### config.mk
export PLATFORM = ihp-sg13g2
export DESIGN_NAME = nibble_packer
export DESIGN_NICKNAME = d
export VERILOG_FILES = /design/src/rtl/nibble_packer.sv
export SDC_FILE = /design/constraint.sdc
export NUM_CORES = 1
export LEC_CHECK = 0
export ABC_AREA = 1
export BUFFER_PORTS_ARGS = -buffer_cell sg13g2_buf_2
export CAP_MARGIN = 20
export CELL_PAD_IN_SITES_DETAIL_PLACEMENT = 0
export CELL_PAD_IN_SITES_GLOBAL_PLACEMENT = 2
export CORE_AREA = 20 20 126 129
export CTS_CLUSTER_SIZE = 6
export DETAILED_ROUTE_END_ITERATION = 10
export DIE_AREA = 0 0 146 149
export PLACE_DENSITY_LB_ADDON = 0.15
export RECOVER_POWER = 50
export SYNTH_ARGS = -nofsm -noshare
export SYNTH_HDL_FRONTEND = slang
export SYNTH_SLANG_ARGS = --single-unit
### constraint.sdc
create_clock -name CLK -period 1.4 [get_ports CLK]
set_input_delay 0 -clock CLK [delete_from_list [all_inputs] [get_ports CLK]]
set_output_delay 0 -clock CLK [all_outputs]
set_load 0.03 [all_outputs]
### src/rtl/nibble_packer.sv
// nibble_packer: drains a first-word-fall-through nibble FIFO and packs
// NIBBLES consecutive nibbles into one word on a valid/ready output port.
// A flush request emits a partially filled word so stream tails are not stranded.
module nibble_packer #(
  parameter int unsigned DATA_W  = 4,
  parameter int unsigned NIBBLES = 4,
  parameter int unsigned CNT_W   = 4
) (
  input  logic                        CLK,
  input  logic                        RESET,
  input  logic [DATA_W-1:0]           rdata,
  input  logic                        empty,
  output logic                        ren,
  input  logic                        flush,
  output logic [DATA_W*NIBBLES-1:0]   out_data,
  output logic [CNT_W-1:0]            out_count,
  output logic                        out_valid,
  input  logic                        out_ready
);

  localparam int unsigned WORD_W = DATA_W * NIBBLES;

  typedef enum logic [0:0] {
    FILL = 1'b0,
    HOLD = 1'b1
  } state_t;

  state_t              r_state;
  logic [WORD_W-1:0]   r_acc;
  logic [CNT_W-1:0]    r_cnt;
  logic [WORD_W-1:0]   r_out_data;
  logic [CNT_W-1:0]    r_out_count;
  logic                r_out_valid;

  state_t              w_state_nxt;
  logic [WORD_W-1:0]   w_acc_nxt;
  logic [CNT_W-1:0]    w_cnt_nxt;
  logic [WORD_W-1:0]   w_out_data_nxt;
  logic [CNT_W-1:0]    w_out_count_nxt;
  logic                w_out_valid_nxt;

  logic                w_ren;
  logic [CNT_W-1:0]    w_cnt_inc;
  logic [CNT_W-1:0]    w_fill_n;
  logic                w_word_full;
  logic                w_flush_go;

  // Read strobe: only while filling, only when the FIFO has data, never in reset.
  assign w_ren = (r_state == FILL) & ~empty & ~RESET;

  // Nibble count after this cycle, and the two reasons to close the word.
  assign w_cnt_inc   = r_cnt + CNT_W'(1);
  assign w_fill_n    = r_cnt + CNT_W'(w_ren);
  assign w_word_full = w_ren & (w_cnt_inc == CNT_W'(NIBBLES));
  assign w_flush_go  = flush & (w_fill_n != CNT_W'(0));

  // Next-state and next-register values for the FILL/HOLD machine.
  always_comb begin
    w_state_nxt     = r_state;
    w_acc_nxt       = r_acc;
    w_cnt_nxt       = r_cnt;
    w_out_data_nxt  = r_out_data;
    w_out_count_nxt = r_out_count;
    w_out_valid_nxt = r_out_valid;

    unique case (r_state)
      FILL: begin
        if (w_ren) begin
          for (int i = 0; i < int'(NIBBLES); i++) begin
            if (r_cnt == CNT_W'(i)) begin
              w_acc_nxt[i*DATA_W +: DATA_W] = rdata;
            end
          end
          w_cnt_nxt = w_cnt_inc;
        end
        // Close the word when full or when a flush finds at least one nibble.
        if (w_word_full || w_flush_go) begin
          w_state_nxt     = HOLD;
          w_out_data_nxt  = w_acc_nxt;
          w_out_count_nxt = w_fill_n;
          w_out_valid_nxt = 1'b1;
        end
      end
      HOLD: begin
        // Word stays put until accepted; then the accumulator restarts empty.
        if (out_ready) begin
          w_state_nxt     = FILL;
          w_out_valid_nxt = 1'b0;
          w_cnt_nxt       = '0;
          w_acc_nxt       = '0;
        end
      end
      default: begin
        w_state_nxt = FILL;
      end
    endcase
  end

  // State and datapath registers with synchronous reset.
  always_ff @(posedge CLK) begin
    if (RESET) begin
      r_state     <= FILL;
      r_acc       <= '0;
      r_cnt       <= '0;
      r_out_data  <= '0;
      r_out_count <= '0;
      r_out_valid <= 1'b0;
    end else begin
      r_state     <= w_state_nxt;
      r_acc       <= w_acc_nxt;
      r_cnt       <= w_cnt_nxt;
      r_out_data  <= w_out_data_nxt;
      r_out_count <= w_out_count_nxt;
      r_out_valid <= w_out_valid_nxt;
    end
  end

  assign ren       = w_ren;
  assign out_data  = r_out_data;
  assign out_count = r_out_count;
  assign out_valid = r_out_valid;

endmodule

## Word level (Yosys, flattened, before mapping)

Cells that the tools add are included.

| storage, ports and cells | value |
|---|---|
| memory bits (writable) | 0 |
| ROM bits | 0 |
| bits in latches | 0 |
| output and inout port bits | 22 |
| input bits | 9 |
| memories kept | 0 |
| word-level logic and storage cells | 44 |
| register bits | 42 |

| cells by class | value |
|---|---|
| bitwise logic cells | 7 |
| $mul | 0 |
| mux-type cells | 16 |
| $add $sub $neg | 2 |
| shift operators | 0 |
| equality and inequality tests | 7 |
| reduce and logical (&&, ||, !) cells | 6 |
| divide/modulo/power cells | 0 |
| magnitude comparators | 0 |

Operators by type and width:

| kind | number |
|---|---|
| 16-bit two-way mux | 2 |
| 16-bit one-hot mux with 2 select lines | 1 |
| 4-bit two-way mux | 6 |
| 4-bit by 2-bit == test with 1-bit output, second input constant | 2 |
| 4-bit one-hot mux with 2 select lines | 1 |
| 2-bit AND reduction | 3 |
| 4-bit by 1-bit adder with 4-bit output | 1 |
| 4-bit by 1-bit adder with 4-bit output, second input constant | 1 |
| 1-bit AND | 4 |
| 4-bit by 1-bit == test with 1-bit output, second input constant | 1 |
| 4-bit by 3-bit == test with 1-bit output, second input constant | 1 |
| 4-bit zero test | 1 |
| 1-bit two-way mux | 4 |
| 2-bit != test, second input constant | 2 |
| 1-bit one-hot mux with 2 select lines | 2 |
| 4-bit nonzero test | 1 |
| 1-bit NOT | 3 |
| 2-bit by 1-bit != test with 1-bit output, second input constant | 1 |
| 1-bit logical OR | 1 |

## Depth between registers and ports, before layout

Gate-level depths: netlist of the first run.

| depth | value |
|---|---|
| word-level depth | 9 |
| gate-level depth with buffers | 14 |

## Worst setup path after synthesis of the first run

Ideal clock, no wire load.

| path | value |
|---|---|
| kind | flip-flop to flip-flop |
| start | reg r_state |
| end | reg r_out_count[2] (netlist: out_count[2]) |
| path slack | 0.172 ns |
| data arrival time | 1.110 ns |
| clock period less this slack | 1.228 ns |
| stages on the path, launching flop included | 14 |
| required time | 1.282 ns |
| library setup time | 0.118 ns |
| cells stage by stage | dfrbpq_1 -> nor2_2 -> nand2_2 -> inv_1 -> nor2_1 -> a21oi_2 -> nand2_2 -> nand2_2 -> nand2_2 -> buf_8 -> nand2_2 -> nand2_2 -> nand2_2 -> nor2b_2 |

| between the ends | value |
|---|---|
| cells in the longest elaborated chain, start to end | 8 |
| elaborated cells on any way between the ends | 9 |

Ends and longest elaborated chain:

| element | line | source |
|---|---|---|
| start, declared | 28 | `state_t r_state;` |
| start signal, assigned | 109 | `r_state <= w_state_nxt;` |
| 1-bit NOT (no line) (*) | - |  |
| 1-bit AND (*) (2 in a row) | 49 | `assign w_ren = (r_state == FILL) & ~empty & ~RESET;` |
| named net ren | 13 | `output logic ren,` |
| 4-bit by 1-bit adder with 4-bit output | 53 | `assign w_fill_n = r_cnt + CNT_W'(w_ren);` |
| 4-bit nonzero test | 55 | `assign w_flush_go = flush & (w_fill_n != CNT_W'(0));` |
| 1-bit AND | 55 |  |
| 1-bit logical OR | 77 | `if (w_word_full \|\| w_flush_go) begin` |
| 2-bit AND reduction (no line) | - |  |
| end signal, assigned | 113 | `r_out_count <= w_out_count_nxt;` |
| end, declared | 32 | `logic [CNT_W-1:0] r_out_count;` |

The timed path passes the listed nets; every way through them passes the cells marked *.
A chain may end at the register's enable or synchronous reset.

## Final worst setup path of the first run

| path | value |
|---|---|
| start | in RESET |
| end | reg r_out_data[5] (netlist: out_data[5]) |

| between the ends | value |
|---|---|
| cells in the longest elaborated chain, start to end | 7 |
| elaborated cells on any way between the ends | 9 |

Ends and longest elaborated chain:

| element | line | source |
|---|---|---|
| start, declared | 10 | `input logic RESET,` |
| 1-bit NOT | 49 |  |
| 1-bit AND | 49 |  |
| 4-bit by 1-bit adder with 4-bit output | 53 |  |
| 4-bit nonzero test | 55 |  |
| 1-bit AND | 55 |  |
| 1-bit logical OR | 77 |  |
| 2-bit AND reduction (no line) | - |  |
| end signal, assigned | 112 | `r_out_data <= w_out_data_nxt;` |
| end, declared | 31 | `logic [WORD_W-1:0] r_out_data;` |

Parallel ways exist; a longest one is shown, timed or not.

==> impl_metrics.json, run 1 <==
{
  "fin_worst_skew_ns": 0.00399,
  "die_w_um": 146,
  "hold_viol": 0,
  "setup.worst_path.start_class": "input pin",
  "rrSetupSlack_ns": 0.15,
  "p_leak_nw": 403,
  "post-route-period-util": 0.909,
  "antennaDiodeCount": 0,
  "ant_nets": 0,
  "syn_avg_cell_area_um2": 15.0,
  "setup_viol_count_final": 0,
  "rows": 28,
  "hold_path_end": "out_valid",
  "status": "complete, no violations",
  "synth-seq-cells": 42,
  "io_pins": 31,
  "drive_gt1_frac": 0.109,
  "clk_pin_slew_worst_paths_ns": 0.04,
  "crit_chain": "dlygate4sd3_1 -> buf_2 -> inv_4 -> nand3_1 -> nand2_1 -> nand3_1 -> nor2_1 -> nand2_2 -> nand2_2 -> nand2_2 -> buf_4 -> nand3_1 -> nand2_1 -> nor2_1",
  "dieArea_mm2": 0.0218,
  "viasPerCell": 5.00,
  "r2r_start": "r_state",
  "vias": 1881,
  "hold_ws_ns": 0.0285,
  "numCtsBuffers": 9,
  "cts_sinks": 42,
  "route.metal3.wl_um": 3410,
  "syn_area_mm2": 0.00406,
  "drv_fanout": 0,
  "wl_metal2_um": 4230,
  "hp-class": "input pin to register",
  "grt_max_degree": 9,
  "path_max_fanout": 7,
  "nets": 381,
  "mostFrequentLayoutCells": "buf_1 (49), nor2_1 (45), tiehi (42)",
  "start_util": 0.363,
  "regArea_mm2": 0.00206,
  "ir_drop_v": 0.00409,
  "report.final.slew_viol_count": 0,
  "final_common_cell": "buf_1",
  "cts_tree": "built",
  "ys_warn_count": 1,
  "p_per_area_mw_per_mm2": 559,
  "wl_per_cell_um": 20.4,
  "post_synth_num_cell_types": 24,
  "clock_path_buffers": 2,
  "multiInputGateArea_mm2": 0.00174,
  "area_delta_synth_final_pct": 19.8,
  "globalplace.congestion": 0.487,
  "htreeDepth": 3,
  "worstSetupEndpointType": "register",
  "hp-start": "out_ready",
  "crit_required_ns": 1.51,
  "clock_latency_ns": 0.23,
  "finalSetupTns_ns": 0,
  "fp.dieH_um": 149,
  "rsz0062_at_grt": "false",
  "hpwl_um": 5890,
  "r2r_end": "out_data[4]",
  "wl_metal4_um": 21,
  "first_pass_iters": 4,
  "reg2reg_depth": 10,
  "drt_iter0_drc": 48,
  "overflow": 0,
  "min_period_ns": 1.27,
  "grt_pass1_vias": 1961,
  "nWellTaps": 0,
  "tightest_slew_ns": 0.183,
  "core-area_mm2": 0.0112,
  "drt-total-wl_um": 7670,
  "n_fill_cell": 738,
  "arrival_ns": 1.38,
  "holdPathStages": 3,
  "cts_root_buf": "buf_4",
  "antenna_found_initial": 0,
  "drc": 0,
  "drv_cap": 0,
  "port_buffers": 30,
  "yosys_most_used_dff": "dfrbpq_1",
  "path_class": "input pin to register",
  "max_slew_margin": 0.927,
  "gr-usage-all-layers": 0.0509,
  "max_stage_delay_ns": 0.36,
  "critPathSlowestCell": "dlygate4sd3_1",
  "fmax_mhz": 786,
  "ys_seq_area_frac": 0.507,
  "grt_pass1_wl_um": 12200,
  "syn_inst": 270
}
worst max-delay path by stage:
stage	from	end
CTS	RESET	out_data[5]
global route	r_state	out_data[1]
floorplan	r_state	out_count[2]
detailed placement	r_cnt[1]	out_count[1]
finish	RESET	out_data[5]
global placement	r_cnt[1]	out_count[1]
worst max-delay path: cells and delay by family:
family	cells	cell delay, ns
simple gates	10	0.75
buf+inv	4	0.65
stage by stage:
step	std cells	power (mW)	utilization	setup WS [ns]	area [um^2]
5_1_grt	376	2.86	0.435	0.00552	4870
3_5_place_dp	353	2.21	0.418	0.0622	4670
6_report	376	2.72	0.435	0.127	4870
4_1_cts	369	2.76	0.434	0.0291	4850
3_3_place_gp	353	2.21	0.418	0.0856	4670
2_1_floorplan	311	2.08	-	0.172	4360
report_power, final:
group	switching [mW]	total (mW)	internal [mW]
Combinational	0.265	0.410	0.145
Clock	0.295	0.545	0.249
Sequential	0.0278	1.77	1.74
Total	0.588	2.72	2.13
routing by layer:
metal / vias up / part of all wire / GRT usage
Metal1: 1067 / - / -
Metal2: 805 / 0.55 / 0.130
Metal4: 0 / 0.0027 / 0
Metal3: 9 / 0.45 / 0.0801
Metal5: - / 0 / 0
cell usage after synthesis (2+ instances only):
library cell / n / area, um^2
inv_1: 12 / 65.3
a21oi_2: 2 / 29.0
xnor2_1: 2 / 29.0
dfrbpq_1: 42 / 2060
nor2_2: 2 / 21.8
nand2b_1: 33 / 299
nand3_1: 21 / 191
o21ai_1: 17 / 154
buf_1: 7 / 50.8
nor2_1: 45 / 327
a21oi_1: 22 / 200
nand2_1: 39 / 283
nand2_2: 11 / 120
buf_8: 5 / 118
sequential cells by signal (all words and copies together), names as in the netlist:
register,count
out_valid,1
r_acc,16
out_count,4
out_data,16
r_cnt,4
r_state,1
repair_timing:
item,CTS,global route
hold endpoints to repair,3,0
setup buffers,0,7
hold buffers,1,0
setup endpoints to repair,0,17
resized for setup,0,4
layout make-up:
| cell class | instances | share of cell area |
|---|---|---|
| clock buffers | 9 | 0.0268 |
| clock inverters | 6 | 0.00671 |
| inverters | 13 | 0.0157 |
| multi-input cells | 201 | 0.357 |
| flip-flops and latches | 42 | 0.424 |
| tie cells | 42 | 0.0626 |
| repair buffers | 63 | 0.108 |
cells by family after synthesis:
family                 Yosys count  synth area share
AO/OA/AOI/OAI                   43             0.100
buffers and inverters           26            0.0630
other                            1           0.00179
XOR/XNOR                         2           0.00715
flip-flops                      42             0.507
AND/OR/NAND/NOR                156             0.321
(Power assumes the default switching activity.)
==> inputs of run 2 (changes only) <==
CORE_AREA = 20 20 170 99   (was 20 20 126 129)
DIE_AREA = 0 0 190 119   (was 0 0 146 149)
==> run 2 against run 1 <==
Flip-flop and latch count unchanged. Worst setup slack got worse by 0.021 ns. Global-route usage increased by 0.054 points. Wire length increased by 3.8%. Combinational power decreased by 1%. Sequential share of layout area decreased by 0.33 points. Power increased by 10%. Largest cell class unchanged.
==> impl_metrics.json, run 2 (same netlist as run 1, synthesis figures left out) <==
{
  "status": "complete, no violations",
  "die_w_um": 190,
  "hold_path_end": "r_acc[6]",
  "post-route-period-util": 0.924,
  "first_pass_iters": 4,
  "ir_drop_v": 0.00763,
  "cp_num_buf_inv": 1,
  "min_period_ns": 1.29,
  "nets": 379,
  "port_buffers": 30,
  "area_delta_synth_final_pct": 20.8,
  "io_pins": 31,
  "layoutNonFillerInstCount": 374,
  "numCtsBuffers": 9,
  "holdPathStages": 2,
  "grt_max_degree": 9,
  "dieArea_mm2": 0.0226,
  "tightest_slew_ns": 0.184,
  "grt_pass1_wl_um": 12800,
  "core-area_mm2": 0.0113,
  "clk_pin_slew_worst_paths_ns": 0.03,
  "drv_fanout": 0,
  "clock_path_buffers": 2,
  "worstSetupEndpointType": "register",
  "p_leak_nw": 413,
  "reg2reg_depth": 11,
  "path_delay_family": "simple AND/OR/NAND/NOR gates",
  "setup_viol_count_final": 0,
  "drt-total-wl_um": 7960,
  "antenna_found_initial": 0,
  "dp_slack_ns": 0.00887,
  "vias": 1896,
  "fin_ws_ns": 0.106,
  "mostFrequentLayoutCells": "buf_1 (46), nor2_1 (44), tiehi (42)",
  "htreeDepth": 3,
  "hold_buffers": 0,
  "cts_sinks": 42,
  "ant_nets": 0,
  "max_slew_margin": 0.927,
  "fmax_mhz": 773,
  "finalSetupTns_ns": 0,
  "placedCellCount": 354,
  "globalplace.congestion": 0.475,
  "path_class": "register to register",
  "antennaDiodeCount": 0,
  "hpwl_um": 6180,
  "clock_latency_ns": 0.18,
  "wl_per_cell_um": 21.3,
  "crit_required_ns": 1.46,
  "hold_viol": 0,
  "r2r_start": "r_state",
  "report.final.slew_viol_count": 0,
  "final_common_cell": "buf_1",
  "drt_iter0_drc": 81,
  "drive_gt1_frac": 0.118,
  "cts_tree": "built",
  "hp-start": "RESET",
  "nWellTaps": 0,
  "critPathSlowestCell": "dfrbpq_1",
  "setup.worst_path.start_class": "register",
  "start_util": 0.359,
  "max_stage_delay_ns": 0.18,
  "drc": 0,
  "crit_chain": "nor2_2 -> nand2_2 -> nor2_2 -> xnor2_1 -> nor2_2 -> nand2_2 -> nand2_2 -> a21oi_2 -> buf_4 -> nor2_1 -> nor2_1",
  "arrival_ns": 1.35,
  "utilization": 0.433,
  "rrSetupSlack_ns": 0.11,
  "p_per_area_mw_per_mm2": 611,
  "overflow": 0,
  "cts_root_buf": "buf_8",
  "path_max_fanout": 8,
  "hp-class": "input pin to register",
  "fp.dieH_um": 119,
  "r2r_end": "out_data[13]",
  "drv_cap": 0,
  "rows": 20,
  "grt_pass1_vias": 2060,
  "gr-usage-all-layers": 0.0515,
  "fin_worst_skew_ns": 0.00386,
  "viasPerCell": 5.07,
  "hold_ws_ns": 0.0375
}
run 2: changes by cell type in the layout (fill, tap and decap cells not counted):
cell,before,now
buf_1,49,46
buf_2,10,13
buf_4,10,2
buf_8,2,9
dlygate4sd3_1,1,0
inv_2,0,1
inv_4,1,0
nor2_1,45,44
nor2_2,2,3
run 2: routing by layer:
metal | global-route usage | up-vias | wire length (um)
Metal1 | - | 1061 | -
Metal2 | 0.105 | 821 | 3710
Metal3 | 0.101 | 14 | 4170
Metal4 | 0 | 0 | 80
Metal5 | 0 | - | 0
run 2: cell type report:
| type | instances | area [um^2] |
|---|---|---|
| tie cells | 42 | 305 |
| repair buffers | 61 | 481 |
| clock inverters | 6 | 32.7 |
| fillers | 747 | 6420 |
| multi-input cells | 201 | 1740 |
| inverters | 13 | 72.6 |
| flip-flops and latches | 42 | 2060 |
| clock buffers | 9 | 212 |
run 2: report_power, final:
group	switching [mW]	internal, mW
registers	0.0290	1.75
clock network	0.330	0.485
logic	0.267	0.137
run 2: how the worst max path moves through the flow:
stage,cells past startpoint,slack [ns],start,to
after detailed placement,12,0.009,r_state,out_data[2]
final,11,0.11,r_state,out_data[13]
after global routing,12,-0.007,r_state,out_count[3]
after global placement,12,0.02,r_cnt[1],out_data[2]
after CTS,11,0.02,r_state,out_data[0]
after floorplan,13,0.17,r_state,out_count[2]
run 2: per-stage QoR:
| step | instance area (um^2) | total power, mW |
|---|---|---|
| 2_1_floorplan | 4360 | 2.08 |
| 3_3_place_gp | 4640 | 2.21 |
| 3_5_place_dp | 4640 | 2.20 |
| 4_1_cts | 4890 | 3.04 |
| 5_1_grt | 4900 | 3.14 |
| 6_report | 4900 | 2.99 |
run 2: timing repair:
action | 4_1_cts | 5_1_grt
setup buffers | 0 | 5
gates resized for setup | 1 | 6
pin swaps | 0 | 3
endpoints found under the setup margin | 1 | 21
==> inputs of run 3 (changes only) <==
ABC_AREA = not set   (was 1)
CORE_AREA = 20 20 165 96   (was 20 20 170 99)
DIE_AREA = 0 0 185 116   (was 0 0 190 119)
MAX_ROUTING_LAYER = Metal4   (was not set)
==> run 3 against run 2 <==
Critical path depth fell by 3. Flip-flop and latch count did not move. Register-to-register slack improved by 0.03 ns. Final cell count fell by 13%. Sequential power fell by 5%. Hold slack got worse by 0.015 ns. Synthesized area fell by 4.3%. Power fell by 7.9%. Via count fell by 8.5%. Critical path type unchanged.
==> impl_metrics.json, run 3 <==
{
  "status": "complete, no violations",
  "arrival_ns": 1.32,
  "synthTopCellsByCount": "dfrbpq_1 (42), a21oi_1 (31), nand2b_1 (28)",
  "combPwrFrac": 0.091,
  "overflow": 0,
  "hold_buffers": 0,
  "hpwl_um": 5670,
  "nWellTaps": 0,
  "ys_warn_count": 1,
  "gr-usage-all-layers": 0.0679,
  "drt-total-wl_um": 7270,
  "hold_ws_ns": 0.0220,
  "rsz0062_at_grt": "false",
  "swShare": 0.179,
  "mostFrequentLayoutCells": "buf_1 (47), tiehi (42), dfrbpq_1 (41)",
  "rrSetupSlack_ns": 0.13,
  "drt_iter0_drc": 46,
  "hp-start": "RESET",
  "htreeDepth": 3,
  "numCtsBuffers": 9,
  "tightest_slew_ns": 0.249,
  "ys_seq_area_frac": 0.529,
  "dp_slack_ns": 0.0419,
  "r2r_end": "out_data[8]",
  "fp.dieH_um": 116,
  "syn_avg_cell_area_um2": 17.1,
  "fin_ws_ns": 0.134,
  "vias": 1735,
  "yosys.area.top_type_share": 0.529,
  "cts_sinks": 42,
  "area_delta_synth_final_pct": 22.5,
  "cts_root_buf": "buf_8",
  "setup.worst_path.start_class": "register",
  "hp-class": "input pin to register",
  "reg2reg_depth": 8,
  "globalplace.congestion": 0.609,
  "post-route-period-util": 0.904,
  "first_pass_iters": 4,
  "clock_latency_ns": 0.17,
  "fin_worst_skew_ns": 0.00157,
  "worstSetupEndpointType": "register",
  "utilization": 0.459,
  "io_pins": 31,
  "antennaDiodeCount": 0,
  "final_common_cell": "buf_1",
  "finalSetupTns_ns": 0,
  "dieArea_mm2": 0.0215,
  "cts_tree": "built",
  "viasPerCell": 5.31,
  "holdPathStages": 2,
  "crit_required_ns": 1.45,
  "seq_power_share": 0.613,
  "min_period_ns": 1.27,
  "setup_viol_count_final": 0,
  "grt_max_degree": 9,
  "drive_gt1_frac": 0.0734,
  "ant_nets": 0,
  "core-area_mm2": 0.0104,
  "p_leak_nw": 370,
  "syn_inst": 227,
  "p_per_area_mw_per_mm2": 580,
  "rows": 19,
  "synth-seq-cells": 42,
  "path_max_fanout": 8,
  "crit_chain": "or3_1 -> or3_1 -> a221oi_1 -> buf_4 -> buf_1 -> buf_1 -> nand2b_1 -> a21oi_1",
  "fmax_mhz": 790,
  "report.final.slew_viol_count": 0,
  "clock_path_buffers": 2,
  "syn_area_mm2": 0.00389,
  "yosysMostFrequentCell": "dfrbpq_1",
  "ir_drop_v": 0.00409,
  "critPathSlowestCell": "a221oi_1",
  "switchingPower_uw": 493,
  "drv_cap": 0,
  "n_fill_cell": 627,
  "grt_pass1_vias": 1922,
  "hold_viol": 0,
  "grt_pass1_wl_um": 11800,
  "max_slew_margin": 0.901,
  "yosysTopAreaCell": "dfrbpq_1",
  "p_clk_frac": 0.296,
  "clk_pin_slew_worst_paths_ns": 0.03,
  "hold_path_end": "r_state",
  "wl_per_cell_um": 22.2,
  "p_total_mw": 2.76,
  "drv_fanout": 0,
  "power.internal_mw": 2.27,
  "synth.area.top_cells": "dfrbpq_1 (53%), mux2_1 (7.5%), a21oi_1 (7.2%)",
  "post_synth_num_cell_types": 27,
  "r2r_start": "r_state",
  "placedCellCount": 311,
  "path_class": "register to register",
  "layoutNonFillerInstCount": 327,
  "yosys_most_used_dff": "dfrbpq_1",
  "die_w_um": 185,
  "drc": 0,
  "fin_area_mm2": 0.00476,
  "nets": 332,
  "post_dp_cell_area_mm2": 0.00453,
  "start_util": 0.375,
  "port_buffers": 30,
  "antenna_found_initial": 0,
  "max_stage_delay_ns": 0.19
}
## run 3: how the worst max path moves through the flow
stage              from  cells after the start  slack (ns)            to
6_report        r_state                      8        0.13   out_data[8]
2_1_floorplan   r_state                      7        0.11      r_acc[4]
5_1_grt         r_state                      7        0.01   out_data[8]
4_1_cts        r_cnt[0]                      7        0.03   out_data[1]
3_5_place_dp   r_cnt[0]                      7        0.04   out_data[1]
3_3_place_gp   r_cnt[0]                      7        0.07  out_data[15]
## run 3: cells by family after synthesis
group / after synthesis / synth area share
xor gates and xnor gates: 2 / 0.00747
other: 1 / 0.00187
AOI/OAI and AO/OA: 44 / 0.108
buffers and inverters: 22 / 0.0430
muxes: 16 / 0.0747
DFF: 42 / 0.529
and+or+nand+nor: 100 / 0.235
## run 3: layout make-up
type                       instances  area [um^2]  share of cell area
clock buffer                       9          212              0.0446
tie                               42          305              0.0640
inverter                           7         38.1             0.00800
clock inverter                     6         32.7             0.00686
multi-input combinational        162         1660               0.348
timing repair buffer              59          455              0.0957
sequential                        42         2060               0.433
## run 3: what timing repair did
item                                    4_1_cts  5_1_grt
endpoints found under the setup margin        0       17
hold endpoints to repair                      0        0
setup buffers                                 0        1
resized for setup                             0        5
## run 3: critical path: cells and delay by family (launching register included)
kind | cells | cell delay, ns
DFF | 1 | 0.17
AOI/OAI and AO/OA | 2 | 0.25
buffers and inverters | 3 | 0.32
and+or+nand+nor | 3 | 0.41
## run 3: power groups by stage
stage,Sequential [mW],Combinational (mW),Clock (mW)
2_1_floorplan,1.72,0.158,0
3_3_place_gp,1.71,0.253,0
3_5_place_dp,1.71,0.255,0
4_1_cts,1.69,0.256,0.844
5_1_grt,1.69,0.281,0.887
6_report,1.69,0.250,0.817
## run 3: layer usage
layer   up-vias  GRT usage  wire length [um]
Metal5        -          -                 0
Metal4        0          0               171
Metal3       29     0.0875              3480
Metal2      749      0.111              3620
Metal1      957          -                 -
